--- config.mk ---
export PLATFORM = ihp-sg13g2
export DESIGN_NAME = intersection_phase_scheduler
export DESIGN_NICKNAME = d
export VERILOG_FILES = /design/src/rtl/intersection_phase_scheduler_pkg.sv /design/src/rtl/intersection_phase_scheduler_phase_timer.sv /design/src/rtl/intersection_phase_scheduler.sv
export SDC_FILE = /design/constraint.sdc
export NUM_CORES = 1
export LEC_CHECK = 0
export ABC_CLOCK_PERIOD_IN_PS = 4100
export BUFFER_PORTS_ARGS = -buffer_cell sg13g2_buf_2
export CAP_MARGIN = 25
export CORE_AREA = 18 18 81 84
export CTS_CLUSTER_SIZE = 7
export DETAILED_ROUTE_END_ITERATION = 10
export DIE_AREA = 0 0 99 102
export GPL_TIMING_DRIVEN = 1
export HOLD_SLACK_MARGIN = 0.05
export PLACE_DENSITY_LB_ADDON = 0.3
export SLEW_MARGIN = 10
export SYNTH_ARGS = -nofsm -noshare
export SYNTH_HDL_FRONTEND = slang
export SYNTH_SLANG_ARGS = --single-unit
--- constraint.sdc ---
create_clock -name clk -period 4.1 [get_ports clk]
set_input_delay 0.205 -clock clk [delete_from_list [all_inputs] [get_ports clk]]
set_output_delay 0.205 -clock clk [all_outputs]
set_load 0.01 [all_outputs]
--- src/rtl/intersection_phase_scheduler_pkg.sv ---
// Shared state, direction and lamp encodings for the intersection phase scheduler.
package intersection_phase_scheduler_pkg;

    localparam logic [2:0] ST_PARK = 3'd0;
    localparam logic [2:0] ST_NS_G = 3'd1;
    localparam logic [2:0] ST_NS_Y = 3'd2;
    localparam logic [2:0] ST_CLR  = 3'd3;
    localparam logic [2:0] ST_EW_G = 3'd4;
    localparam logic [2:0] ST_EW_Y = 3'd5;
    localparam logic [2:0] ST_WALK = 3'd6;

    localparam logic DIR_NS = 1'b0;
    localparam logic DIR_EW = 1'b1;

    // Head lamp vectors are ordered {red, yellow, green}.
    localparam logic [2:0] LAMP_RED    = 3'b100;
    localparam logic [2:0] LAMP_YELLOW = 3'b010;
    localparam logic [2:0] LAMP_GREEN  = 3'b001;

    function automatic logic [2:0] head_lamps(input logic [2:0] st, input logic dir);
        logic [2:0] lamps;
        lamps = LAMP_RED;
        if (dir == DIR_NS) begin
            if (st == ST_NS_G)      lamps = LAMP_GREEN;
            else if (st == ST_NS_Y) lamps = LAMP_YELLOW;
        end else begin
            if (st == ST_EW_G)      lamps = LAMP_GREEN;
            else if (st == ST_EW_Y) lamps = LAMP_YELLOW;
        end
        return lamps;
    endfunction

    function automatic logic [2:0] green_of(input logic dir);
        return (dir == DIR_NS) ? ST_NS_G : ST_EW_G;
    endfunction

endpackage

--- src/rtl/intersection_phase_scheduler_phase_timer.sv ---
// Phase down-counter: loads duration-1 on a strobe, stops at zero, flags done at zero.
module intersection_phase_scheduler_phase_timer #(
    parameter int TW = 4,
    parameter logic [TW-1:0] RESET_VALUE = '0
) (
    input  logic          clk,
    input  logic          reset,
    input  logic          load,
    input  logic [TW-1:0] load_value,
    output logic [TW-1:0] count,
    output logic          done
);

    always_ff @(posedge clk) begin
        if (reset)
            count <= RESET_VALUE;
        else if (load)
            count <= load_value;
        else if (count != '0)
            count <= count - 1'b1;
    end

    assign done = (count == '0);

endmodule

--- src/rtl/intersection_phase_scheduler.sv ---
// Two-way intersection sequencer: NS/EW greens with yellow and all-red clearance,
// demand-driven early green termination and a latched pedestrian walk phase.
module intersection_phase_scheduler
    import intersection_phase_scheduler_pkg::*;
#(
    parameter int GREEN_CYCLES     = 8,
    parameter int MIN_GREEN_CYCLES = 4,
    parameter int YELLOW_CYCLES    = 3,
    parameter int ALL_RED_CYCLES   = 2,
    parameter int WALK_CYCLES      = 6,
    parameter int TW               = 4
) (
    input  logic       clk,
    input  logic       reset,
    input  logic       enable,
    input  logic       ns_req,
    input  logic       ew_req,
    input  logic       ped_req,
    output logic       ns_red,
    output logic       ns_yellow,
    output logic       ns_green,
    output logic       ew_red,
    output logic       ew_yellow,
    output logic       ew_green,
    output logic       walk,
    output logic       ped_pending,
    output logic [2:0] phase
);

    localparam logic [TW-1:0] GREEN_LOAD   = TW'(GREEN_CYCLES - 1);
    localparam logic [TW-1:0] YELLOW_LOAD  = TW'(YELLOW_CYCLES - 1);
    localparam logic [TW-1:0] ALL_RED_LOAD = TW'(ALL_RED_CYCLES - 1);
    localparam logic [TW-1:0] WALK_LOAD    = TW'(WALK_CYCLES - 1);

    logic [2:0]    state, next_state;
    logic          next_dir, next_dir_d;
    logic [TW-1:0] timer_count, load_value;
    logic          timer_done, timer_load, min_met, walk_entry;

    // Timer counts down from GREEN-1, so elapsed green cycles = GREEN - timer.
    assign min_met    = (int'(timer_count) + MIN_GREEN_CYCLES) <= GREEN_CYCLES;
    assign walk_entry = (next_state == ST_WALK) && (state != ST_WALK);
    assign timer_load = (next_state != state) || ((state == ST_PARK) && !enable);

    intersection_phase_scheduler_phase_timer #(
        .TW          (TW),
        .RESET_VALUE (ALL_RED_LOAD)
    ) u_phase_timer (
        .clk        (clk),
        .reset      (reset),
        .load       (timer_load),
        .load_value (load_value),
        .count      (timer_count),
        .done       (timer_done)
    );

    always_comb begin
        next_state = state;
        next_dir_d = next_dir;
        case (state)
            ST_PARK: begin
                if (enable && timer_done)
                    next_state = green_of(next_dir);
            end
            ST_NS_G: begin
                if (timer_done || (min_met && (!enable || ((ew_req || ped_pending) && !ns_req)))) begin
                    next_state = ST_NS_Y;
                    next_dir_d = DIR_EW;
                end
            end
            ST_EW_G: begin
                if (timer_done || (min_met && (!enable || ((ns_req || ped_pending) && !ew_req)))) begin
                    next_state = ST_EW_Y;
                    next_dir_d = DIR_NS;
                end
            end
            ST_NS_Y, ST_EW_Y: begin
                if (timer_done)
                    next_state = ST_CLR;
            end
            ST_CLR: begin
                if (timer_done) begin
                    if (!enable)          next_state = ST_PARK;
                    else if (ped_pending) next_state = ST_WALK;
                    else                  next_state = green_of(next_dir);
                end
            end
            ST_WALK: begin
                if (timer_done)
                    next_state = enable ? green_of(next_dir) : ST_PARK;
            end
            default: next_state = ST_PARK;
        endcase
    end

    always_comb begin
        case (next_state)
            ST_NS_G, ST_EW_G: load_value = GREEN_LOAD;
            ST_NS_Y, ST_EW_Y: load_value = YELLOW_LOAD;
            ST_WALK:          load_value = WALK_LOAD;
            default:          load_value = ALL_RED_LOAD;
        endcase
    end

    always_ff @(posedge clk) begin
        if (reset) begin
            state                         <= ST_PARK;
            next_dir                      <= DIR_NS;
            ped_pending                   <= 1'b0;
            {ns_red, ns_yellow, ns_green} <= LAMP_RED;
            {ew_red, ew_yellow, ew_green} <= LAMP_RED;
            walk                          <= 1'b0;
        end else begin
            state                         <= next_state;
            next_dir                      <= next_dir_d;
            {ns_red, ns_yellow, ns_green} <= head_lamps(next_state, DIR_NS);
            {ew_red, ew_yellow, ew_green} <= head_lamps(next_state, DIR_EW);
            walk                          <= (next_state == ST_WALK);
            // Clearing on walk entry takes priority over a request in the same cycle.
            if (walk_entry)
                ped_pending <= 1'b0;
            else if (ped_req && (state != ST_WALK))
                ped_pending <= 1'b1;
        end
    end

    assign phase = state;

endmodule
# After elaboration in Yosys (flattened, before gate mapping)
# Index checks and enable logic that the tools add are counted.
# classes
add_sub_neg,2
magnitude_cmp,1
eq_ne,15
mux,21
n_reduce_logical,30
# ops
operator,n
3-bit two-way mux,14
3-bit == test (second input constant),6
3-bit one-hot mux with 6 select lines,1
2-bit OR reduction,6
3-bit by 2-bit == test with 1-bit output (second input constant),3
3-bit one-hot mux with 3 select lines,1
1-bit logical AND,8
4-bit two-way mux,2
1-bit logical OR,7
3-bit by 1-bit == test with 1-bit output (second input constant),2
4-bit by 3-bit adder with 5-bit output (second input constant),1
5-bit by 4-bit less-or-equal comparator with 1-bit output (second input constant),1
4-bit logical NOT,1
2-bit != test (second input constant),2
2-bit nonzero test,2
4-bit nonzero test,1
4-bit by 1-bit subtractor with 4-bit output (second input constant),1
1-bit logical NOT,3
3-bit logical NOT,1
3-bit != test,1
3-bit != test (second input constant),1
3-bit AND reduction,1
1-bit two-way mux,2
1-bit one-hot mux with 2 select lines,1
# word_totals
regBits,16
output_inout_bits,11

# Depth between registers and ports, before layout
# Gate-level depths: netlist (run 1).
# depth
word_depth,11
depth_mapped,9
ltp_nobuf,7

# Modules after synthesis
# A second synthesis (run 1) with hierarchy kept.
# unflattened
cells_unflattened,127
area_unflattened_um2,1894.2
# by_module_without_submodules
module,n_inst,cells_each,area_each_um2
intersection_phase_scheduler,1,102,1482.3
intersection_phase_scheduler_phase_timer,1,25,411.8

# Least setup slack after synthesis (run 1)
# OpenSTA, ideal clock, no wires.
# synth_timing
path_kind,register to register
start,reg u_phase_timer.count[0]
end,reg u_phase_timer.count[0]
setup_time_ns,0.121
arrival_ns,1.355
t_required_ns,3.979
setup_slack_ns,2.623
path_stages_with_launch,9
path_buffers,1
period_less_slack_ns,1.477
cell_sequence,dfrbpq_1 -> nor4_2 -> a21oi_1 -> mux2_1 -> a221oi_1 -> buf_2 -> xnor2_1 -> a221oi_1 -> or3_1
# synth_via
elab_chain_len,10
word_cells_on_any_way,30
cone_classes,2 x add/sub; 1 x order compare; 6 x eq/ne; 10 x mux; 11 x reduce/logical
# synth_lines
item,line_no,rtl
start: declaration,intersection_phase_scheduler_phase_timer.sv:10,"output logic [TW-1:0] count,"
start signal: assignment,intersection_phase_scheduler_phase_timer.sv:18,count <= load_value;
start signal: assignment,intersection_phase_scheduler_phase_timer.sv:20,count <= count - 1'b1;
4-bit by 3-bit adder with 5-bit output,intersection_phase_scheduler.sv:41,assign min_met = (int'(timer_count) + MIN_GREEN_CYCLES) <= GREEN_CYCLES;
5-bit by 4-bit less-or-equal comparator with 1-bit output,intersection_phase_scheduler.sv:41,
1-bit logical AND (on tied branches),"intersection_phase_scheduler.sv:72, intersection_phase_scheduler.sv:66",
1-bit logical OR (on tied branches),"intersection_phase_scheduler.sv:72, intersection_phase_scheduler.sv:66",
3-bit two-way mux (on tied branches),"intersection_phase_scheduler.sv:72, intersection_phase_scheduler.sv:66",
3-bit one-hot mux with 6 select lines,intersection_phase_scheduler.sv:60,case (state)
"3-bit by 2-bit == test with 1-bit output, or another cell as far along",intersection_phase_scheduler.sv:97,case (next_state)
2-bit OR reduction,intersection_phase_scheduler.sv:97,
3-bit one-hot mux with 3 select lines,intersection_phase_scheduler.sv:97,
4-bit two-way mux,intersection_phase_scheduler_phase_timer.sv:17,else if (load)
# Several ways; a longest one is shown, not always the timed one. The select of a mux whose other input is x is not followed.
# A chain may end at the register's enable or synchronous reset.

# Worst setup path in the final report (run 1)
# layout_timing
start,reg state[2] (netlist: phase[2])
end,reg u_phase_timer.count[0]
# layout_via
elab_chain_len,7
word_cells_on_any_way,28
cone_classes,12 x eq/ne; 9 x mux; 7 x reduce/logical
# layout_lines
item,line_no,rtl
start: declaration,intersection_phase_scheduler.sv:35,"logic [2:0] state, next_state;"
start signal: assignment,intersection_phase_scheduler.sv:114,state <= next_state;
3-bit by 2-bit == test with 1-bit output or 3-bit == test (tied branches),intersection_phase_scheduler.sv:60,
2-bit OR reduction,intersection_phase_scheduler.sv:60,
3-bit one-hot mux with 6 select lines,intersection_phase_scheduler.sv:60,
"3-bit by 2-bit == test with 1-bit output, or another cell as far along",intersection_phase_scheduler.sv:97,
2-bit OR reduction,intersection_phase_scheduler.sv:97,
3-bit one-hot mux with 3 select lines,intersection_phase_scheduler.sv:97,
4-bit two-way mux,intersection_phase_scheduler_phase_timer.sv:17,
# Several ways; a longest one is shown, not always the timed one.

==> results of run 1 <==
==> power groups by stage <==
stage / Clock (uW) / Combinational (uW) / Sequential (uW)
finish: 58.3 / 195 / 266
floorplan: 0 / 144 / 269
global placement: 0 / 187 / 268
global route: 66.6 / 218 / 269
CTS: 61.2 / 193 / 266
detailed placement: 0 / 192 / 269
==> cell usage after synthesis (5+ instances only) <==
| library cell | count | area share [%] |
|---|---|---|
| nor3_1 | 10 | 5.0 |
| a21oi_1 | 12 | 6.0 |
| dfrbpq_1 | 16 | 43 |
| nor2b_1 | 5 | 2.5 |
| inv_1 | 5 | 1.5 |
| buf_1 | 5 | 2.0 |
| nand2_1 | 8 | 3.2 |
| o21ai_1 | 12 | 6.0 |
| and2_1 | 7 | 3.5 |
| nor2_1 | 12 | 4.8 |
| a221oi_1 | 5 | 4.0 |
==> worst register-to-register path, stage by stage (launching register included) <==
cell and delay (ps):
dfrbpq_1 250, buf_1 160, nor2b_1 100, nand3b_1 70
nand3_1 120, a221oi_1 410, xnor2_1 290, nor3_1 90
or3_1 150
==> cells by family (layout without fill, tap and decap cells) <==
group           count (synthesis)  in the layout  synth area share [%]
compound gates                 34             34                  19.2
xor+xnor                        4              4                  3.19
buf+inv                        11             32                  3.98
flops                          16             16                  43.0
mux                             1              1                 0.996
other cells                     1             16                 0.398
simple gates                   58             58                  29.2
==> final timing paths <==
| path | start | endpoint |
|---|---|---|
| max reg2reg | phase[2]$_SDFF_PP0_ | u_phase_timer.count[0]$_SDFF_PP1_ |
| min reg2reg | next_dir$_SDFFE_PP0P_ | next_dir$_SDFFE_PP0P_ |
| min | ped_req | ped_pending$_SDFFE_PP0P_ |
| max | phase[2]$_SDFF_PP0_ | u_phase_timer.count[0]$_SDFF_PP1_ |
==> layout make-up <==
class / count / area [um2]
clock buffers: 5 / 45.4
fillers: 260 / 1890
inverters: 5 / 27.2
multi-input cells: 97 / 958
flip-flops and latches: 16 / 784
tie cells: 16 / 116
repair buffers: 22 / 189
==> metal layers <==
metal	vias to the layer above	wire, um
Metal4	0	135
Metal1	510	-
Metal2	408	1890
Metal5	-	0
Metal3	26	1400
==> per-stage QoR <==
stage          utilization [%]  setup WS, ps  cells
3_3_place_gp              51.7          2480    156
2_1_floorplan                -          2620    140
5_1_grt                   52.9          2160    161
4_1_cts                   52.9          2360    161
3_5_place_dp              51.7          2370    156
6_report                  52.9          2340    161
==> results.json, run 1 <==
{
  "ys_warn_count": 1,
  "use_metal3_pct": 7.58,
  "row_count": 17,
  "drv_fanout": 0,
  "worstSetupEndpointType": "register",
  "switching_share_pct": 32.0,
  "period_share_pct": 42.9,
  "drc": 0,
  "grt_use_metal2_pct": 13.4,
  "crit_fanout": 7,
  "worstRegToRegCells": 8,
  "fin_crit_ps": 1760,
  "syn_avg_cell_area_um2": 14.6,
  "cts.repair.resized": 0,
  "dpl.hpwl_mm": 2.69,
  "worst_setup_path_start_kind": "register",
  "ys_seq_elements": 16,
  "p_seq_share_pct": 51.3,
  "p_total_uw": 519,
  "comb_power_share_pct": 37.5,
  "setup_viol": 0,
  "max_freq_mhz": 569,
  "slew_viol_final": 0,
  "cts-hold-fix-buffers": 0,
  "grtUsageTotal_pct": 5.09,
  "pin_count": 17,
  "top_usage_layer": "Metal2",
  "synth.distinct_cells": 25,
  "die_w_um": 99,
  "die_y_um": 102,
  "crit_chain": "buf_1 -> nor2b_1 -> nand3b_1 -> nand3_1 -> a221oi_1 -> xnor2_1 -> nor3_1 -> or3_1",
  "drt_iter0_markers": 108,
  "cts-root-buf": "buf_2",
  "relSlewSlack_pct": 82.2,
  "cts_tree": "built",
  "finClkSkew_ps": 9.65,
  "outcome": "complete, no violations",
  "holdWs_ps": 211,
  "power.density_nw_per_um2": 245,
  "syn_inst": 125,
  "dr.pass1.iters": 4,
  "p_clk_share_pct": 11.2,
  "taps": 0,
  "grt_pass1_vias": 972,
  "io_buffers": 16,
  "cts_setup_buffers": 0,
  "post_drt_via_cell_ratio": 5.86,
  "antenna_cells": 0,
  "largest_register_ffs": 4,
  "dieArea_um2": 10100,
  "use_metal4_pct": 0,
  "drv_cap": 0,
  "drt-total-wl_mm": 3.43,
  "core_um2": 4010,
  "final_cell_mix": "buf_2, dfrbpq_1, tiehi",
  "overflow": 0,
  "cp.required_ps": 4170,
  "place_area_um2": 2070,
  "critical_path_depth": 8,
  "wl_per_cell_um": 21.3,
  "clockBufferDepth": 2,
  "p_leak_uw": 0.120,
  "worstHoldPathCells": 3,
  "worst_ep_arrival_time_ps": 1830,
  "vias": 944,
  "ant_nets": 0,
  "critPathKind": "reg -> reg",
  "start_util_pct": 45.4,
  "layout_commonest_cell": "buf_2",
  "slowest_delay_ps": 410,
  "nNetsFinal": 169,
  "switchingPower_uw": 166,
  "drive_gt1_share_pct": 14.3,
  "crit_slowest_cell": "a221oi_1",
  "internal-power_uw": 353,
  "finalSetupTns_ps": 0,
  "finalWeightedCongestion": 0.470,
  "top_register": "u_phase_timer.count",
  "reg2reg_slack_ps": 2340,
  "area_growth_pct": 16.3,
  "tightest_slew_ps": 446,
  "clkSinkCount": 16,
  "netlist_area_um2": 1820,
  "grt_max_degree": 9,
  "ir_worst_vdd_mv": 1.78,
  "clk_latency_ps": 190,
  "design_area_um2": 2120,
  "clkSlewWorstSetupHoldPaths_ps": 60,
  "grt_pass1_wl_mm": 5.74,
  "crit_buf_inv": 1,
  "cts_htree_levels": 2,
  "critPathTopFamily": "simple AND/OR/NAND/NOR gates",
  "antenna_found_initial": 0,
  "hold_class": "in -> reg",
  "rsz0062_at_grt": "false",
  "synthFlopType": "dfrbpq_1",
  "finalHoldViolations": 0,
  "cts-buffers-inserted": 5,
  "synth_seq_area_share_pct": 43.0
}
(Power assumes the default switching activity.)
==> run 2: changes to the inputs <==
--- a/config.mk
+++ b/config.mk
@@ -5,7 +5,8 @@
 export SDC_FILE = /design/constraint.sdc
 export NUM_CORES = 1
 export LEC_CHECK = 0
-export ABC_CLOCK_PERIOD_IN_PS = 4100
+export ABC_AREA = 1
+export ABC_CLOCK_PERIOD_IN_PS = 1700
 export BUFFER_PORTS_ARGS = -buffer_cell sg13g2_buf_2
 export CAP_MARGIN = 25
 export CORE_AREA = 18 18 81 84
==> constraint.sdc (replaced) <==
create_clock -name clk -period 1.7 [get_ports clk]
set_input_delay 0.085 -clock clk [delete_from_list [all_inputs] [get_ports clk]]
set_output_delay 0.085 -clock clk [all_outputs]
set_load 0.01 [all_outputs]
==> run 2 against run 1 <==
Against the previous run:
- clock-buffer cell count did not move
- global-route usage barely moved
- worst setup slack got worse by 2100 ps
- clock skew fell by 3.2 ps
- total power rose by 71%
- non-clock buffer count fell by 1
- design area rose by 1.5%
- first-iteration DRC count fell by 31%
- wire length fell by 6.3%
- worst hold slack got worse by 100 ps
- critical path depth rose by 4
- largest power group unchanged
==> results.json, run 2 <==
{
  "finalHoldViolations": 0,
  "post_drt_via_cell_ratio": 4.97,
  "crit_fanout": 8,
  "netlist_area_um2": 1870,
  "antenna_cells": 0,
  "tightest_slew_ps": 228,
  "clk_latency_ps": 190,
  "pin_count": 17,
  "final_cell_mix": "nand2_1, buf_2, nor2_1",
  "core_um2": 4010,
  "dieArea_um2": 10100,
  "cts-root-buf": "buf_2",
  "drive_gt1_share_pct": 21.2,
  "setup_viol": 0,
  "post-place-ws_ps": 241,
  "rsz0062_at_grt": "false",
  "fin_crit_ps": 1470,
  "synth_top_area_cell": "dfrbpq_1",
  "layout_commonest_cell": "nand2_1",
  "grt_pass1_wl_mm": 5.49,
  "ys_seq_elements": 16,
  "worst_ep_arrival_time_ps": 1540,
  "dr.pass1.iters": 4,
  "antenna_found_initial": 0,
  "hold_class": "in -> reg",
  "synthFlopType": "dfrbpq_1",
  "drt_iter0_markers": 75,
  "cts-buffers-inserted": 5,
  "finClkSkew_ps": 6.48,
  "clkSinkCount": 16,
  "synth_seq_area_share_pct": 41.9,
  "grt_max_degree": 9,
  "cts_tree": "built",
  "max_freq_mhz": 682,
  "die_w_um": 99,
  "cts_setup_buffers": 0,
  "top_register": "u_phase_timer.count",
  "yosysMostFrequentCell": "nand2_1",
  "wl_per_cell_um": 17.9,
  "synth.distinct_cells": 23,
  "start_util_pct": 46.6,
  "ys_top_cells_by_area": "dfrbpq_1, nand2_1, nor2_1",
  "syn_inst": 141,
  "critPathKind": "reg -> reg",
  "worstSetupEndpointType": "register",
  "slew_viol_final": 0,
  "io_buffers": 16,
  "synth.top_cells.by_count": "nand2_1, nor2_1, dfrbpq_1",
  "drv_cap": 0,
  "yosysTopAreaCellShare_pct": 41.9,
  "power.density_nw_per_um2": 413,
  "p_leak_uw": 0.122,
  "drt-total-wl_mm": 3.21,
  "drv_fanout": 0,
  "cts_htree_levels": 2,
  "clkSlewWorstSetupHoldPaths_ps": 50,
  "die_y_um": 102,
  "largest_register_ffs": 4,
  "grt_pass1_vias": 927,
  "relSlewSlack_pct": 90.9,
  "outcome": "complete, no violations",
  "period_share_pct": 86.2,
  "clockBufferDepth": 2,
  "dpl.hpwl_mm": 2.70,
  "finalWeightedCongestion": 0.477,
  "ys_warn_count": 1,
  "vias": 889,
  "worst_setup_path_start_kind": "register",
  "n_fill_cell": 256,
  "area_growth_pct": 15.1,
  "cp.required_ps": 1770,
  "ant_nets": 0,
  "fin_ws_ps": 235,
  "overflow": 0,
  "nNetsFinal": 187,
  "taps": 0,
  "grtUsageTotal_pct": 5.10,
  "ir_worst_vdd_mv": 4.11,
  "finalSetupTns_ps": 0,
  "drc": 0,
  "syn_avg_cell_area_um2": 13.3,
  "row_count": 17
}
run 2: metrics by stage:
| stage | util (%) | hold WS [ps] | power (uW) | cells | instance area, um2 |
|---|---|---|---|---|---|
| after detailed placement | 52.1 | 245 | 756 | 173 | 2090 |
| after floorplan | - | 223 | 712 | 156 | 1980 |
| final | 53.7 | 112 | 889 | 179 | 2150 |
| after global routing | 53.7 | 103 | 936 | 179 | 2150 |
| after CTS | 53.7 | 104 | 896 | 179 | 2150 |
| after global placement | 52.1 | 245 | 751 | 173 | 2090 |
run 2: final timing paths:
check / from / end / slack, ps / depth (start not counted)
worst max-delay path: phase[0]$_SDFF_PP0_ / u_phase_timer.count[1]$_SDFF_PP0_ / 230 / 12
worst min register to register: next_dir$_SDFFE_PP0P_ / next_dir$_SDFFE_PP0P_ / 320 / 2
worst min-delay path: ped_req / ped_pending$_SDFFE_PP0P_ / 110 / 3
worst max register to register: phase[0]$_SDFF_PP0_ / u_phase_timer.count[1]$_SDFF_PP0_ / 230 / 12
run 2: report_power, final:
part           switching, uW  total [uW]  internal (uW)
sequential              14.8         557            543
clock                   80.7         139           58.0
combinational            115         193           78.5
run 2: final cells by class:
class	instances	area (um2)	share of cell area, %
Sequential cell	16	784	36.4
Tie cell	16	116	5.40
Multi-Input combinational cell	105	922	42.8
Clock buffer	5	45.4	2.11
Timing Repair Buffer	21	191	8.85
Inverter	16	94.3	4.38
run 2: layer usage:
metal,up-vias,GRT usage (%),wire length (um)
Metal5,-,0,0
Metal4,0,0,78
Metal3,19,6.61,1100
Metal2,355,14.6,2030
Metal1,515,-,-
run 2: critical path: stages (launching register included):
cell and delay [ps]:
dfrbpq_1 260, inv_1 140, nand3_1 110, and2_1 110, o21ai_1 50, nand2_1 50
nand2_2 80, nor2_2 150, inv_1 70, nand2_1 60, nand2_1 70, nor3_1 140
nor2_1 60
run 2: what timing repair did:
item / CTS / global route
hold buffers: 1 / 0
setup endpoints to repair: 0 / 0
hold endpoints to repair: 1 / 0
gates resized for setup: 0 / 0
run 2: kinds of logic after synthesis:
family | Yosys count | share of synthesized area, %
AND/OR/NAND/NOR | 90 | 40.6
flip-flops | 16 | 41.9
XOR/XNOR | 4 | 3.11
other | 1 | 0.388
buffers and inverters | 19 | 8.35
AO/OA/AOI/OAI | 11 | 5.63
==> run 3: changes to the inputs <==
--- a/config.mk
+++ b/config.mk
@@ -15,7 +15,7 @@
 export DIE_AREA = 0 0 99 102
 export GPL_TIMING_DRIVEN = 1
 export HOLD_SLACK_MARGIN = 0.05
-export PLACE_DENSITY_LB_ADDON = 0.3
+export PLACE_DENSITY = 0.7
 export SLEW_MARGIN = 10
 export SYNTH_ARGS = -nofsm -noshare
 export SYNTH_HDL_FRONTEND = slang
==> run 3 against run 2 <==
Against the previous run:
- die area is the same
- non-clock buffer count shrank 1
- worst hold slack gained 21 ps
- clock skew is essentially flat
- total power shrank 0.59%
- worst setup slack lost 20 ps
- maximum frequency shrank 1.3%
- critical path type unchanged
- largest power group unchanged
==> results.json, run 3 (synthesis results as in run 2) <==
{
  "outcome": "complete, no violations",
  "critPathKind": "reg -> reg",
  "cts_htree_levels": 2,
  "drive_gt1_share_pct": 21.3,
  "worst_ep_arrival_time_ps": 1540,
  "crit_fanout": 8,
  "rsz0062_at_grt": "false",
  "grt_pass1_vias": 989,
  "cts_tree": "built",
  "finalHoldViolations": 0,
  "setup_viol": 0,
  "slew_viol_final": 0,
  "cp.required_ps": 1750,
  "worst_setup_path_start_kind": "register",
  "fin_util_pct": 53.5,
  "area_growth_pct": 14.8,
  "drc": 0,
  "antenna_cells": 0,
  "worstRegToRegCells": 12,
  "cts-buffers-inserted": 5,
  "wl_per_cell_um": 17.1,
  "drt-total-wl_mm": 3.05,
  "clkSinkCount": 16,
  "period_share_pct": 87.4,
  "hold_class": "in -> reg",
  "hold_end": "ped_pending$_SDFFE_PP0P_",
  "core_um2": 4010,
  "die_y_um": 102,
  "post_drt_via_cell_ratio": 5.16,
  "start_util_pct": 46.6,
  "rr_endpoint": "u_phase_timer.count[0]$_SDFF_PP1_",
  "taps": 0,
  "finalWeightedCongestion": 0.471,
  "holdWs_ps": 133,
  "cts.repair.resized": 0,
  "ir_worst_vdd_mv": 2.17,
  "p_total_uw": 884,
  "power.density_nw_per_um2": 412,
  "drv_fanout": 0,
  "final-seq-area_um2": 784,
  "dieArea_um2": 10100,
  "grt_pass1_wl_mm": 5.47,
  "relSlewSlack_pct": 91.6,
  "clk_latency_ps": 180,
  "drt_iter0_markers": 74,
  "layout_commonest_cell": "nand2_1",
  "row_count": 17,
  "nNetsFinal": 186,
  "n_fill_cell": 259,
  "clkSlewWorstSetupHoldPaths_ps": 50,
  "tightest_slew_ps": 209,
  "cts_setup_buffers": 0,
  "worstHoldPathCells": 3,
  "final_cell_mix": "nand2_1, buf_2, nor2_1",
  "max_freq_mhz": 673,
  "antenna_found_initial": 0,
  "cts-root-buf": "buf_2",
  "dr.pass1.iters": 4,
  "vias": 919,
  "worstSetupEndpointType": "register",
  "dpl.hpwl_mm": 2.56,
  "hold_start": "ped_req",
  "grt_max_degree": 9,
  "finalSetupTns_ps": 0,
  "p_leak_uw": 0.121,
  "overflow": 0,
  "drv_cap": 0,
  "r2r-start": "phase[0]$_SDFF_PP0_",
  "grtUsageTotal_pct": 4.99,
  "place_inst": 172,
  "pin_count": 17,
  "die_w_um": 99,
  "multi_input_area_um2": 922,
  "io_buffers": 16,
  "ant_nets": 0,
  "cts-hold-fix-buffers": 1,
  "finClkSkew_ps": 6.72,
  "fin_crit_ps": 1490,
  "final_cells": 178,
  "top_register": "u_phase_timer.count",
  "reg2reg_slack_ps": 210,
  "clockBufferDepth": 2,
  "largest_register_ffs": 4
}
[run 3: cell count changes in the layout (fill, tap and decap cells not counted), sizes merged]
| cell | before | now |
|---|---|---|
| buf | 25 | 24 |
[run 3: stage by stage]
step	cell area, um2	worst slack [ps]
detailed placement	2080	231
CTS	2140	203
floorplan	1980	436
finish	2140	215
global placement	2080	269
global route	2140	16.3
[run 3: area by class of cell]
class                   count  share of cell area, %
clock buffers               5                   2.12
inverters                  16                   4.40
flip-flops and latches     16                   36.5
tie cells                  16                   5.41
multi-input cells         105                   43.0
repair buffers             20                   8.54
[run 3: worst max-delay path by stage]
| stage | start | end | slack, ps | cells past startpoint |
|---|---|---|---|---|
| after CTS | phase[0]$_SDFF_PP0_ | u_phase_timer.count[0]$_SDFF_PP1_ | 200 | 11 |
| after global routing | phase[0]$_SDFF_PP0_ | u_phase_timer.count[0]$_SDFF_PP1_ | 20 | 12 |
| after floorplan | phase[0]$_SDFF_PP0_ | u_phase_timer.count[2]$_SDFF_PP0_ | 440 | 12 |
| final | phase[0]$_SDFF_PP0_ | u_phase_timer.count[0]$_SDFF_PP1_ | 210 | 12 |
| after global placement | phase[0]$_SDFF_PP0_ | u_phase_timer.count[0]$_SDFF_PP1_ | 270 | 11 |
| after detailed placement | phase[0]$_SDFF_PP0_ | u_phase_timer.count[0]$_SDFF_PP1_ | 230 | 11 |
[run 3: worst max-delay path: stages, from the launching register on]
cell and delay, ps:
dfrbpq_1 280, inv_1 150, nand3_1 100, nand2_1 70
nand2_1 60, nand2_1 60, nand2_1 50, nand2_2 50
nor2_2 130, xnor2_1 170, nand2_2 110, nand2b_1 60
nand3_1 70
[run 3: layer usage]
layer / global-route usage (%) / routed length, um
Metal2: 13.6 / 1780
Metal3: 6.99 / 1160
Metal4: 0 / 102
Metal5: 0 / 0
[run 3: power breakdown]
group	internal, uW	switching [uW]	total [uW]
sequential	543	15.7	558
clock	58.1	78.2	136
combinational	78.2	111	189
total	679	205	884
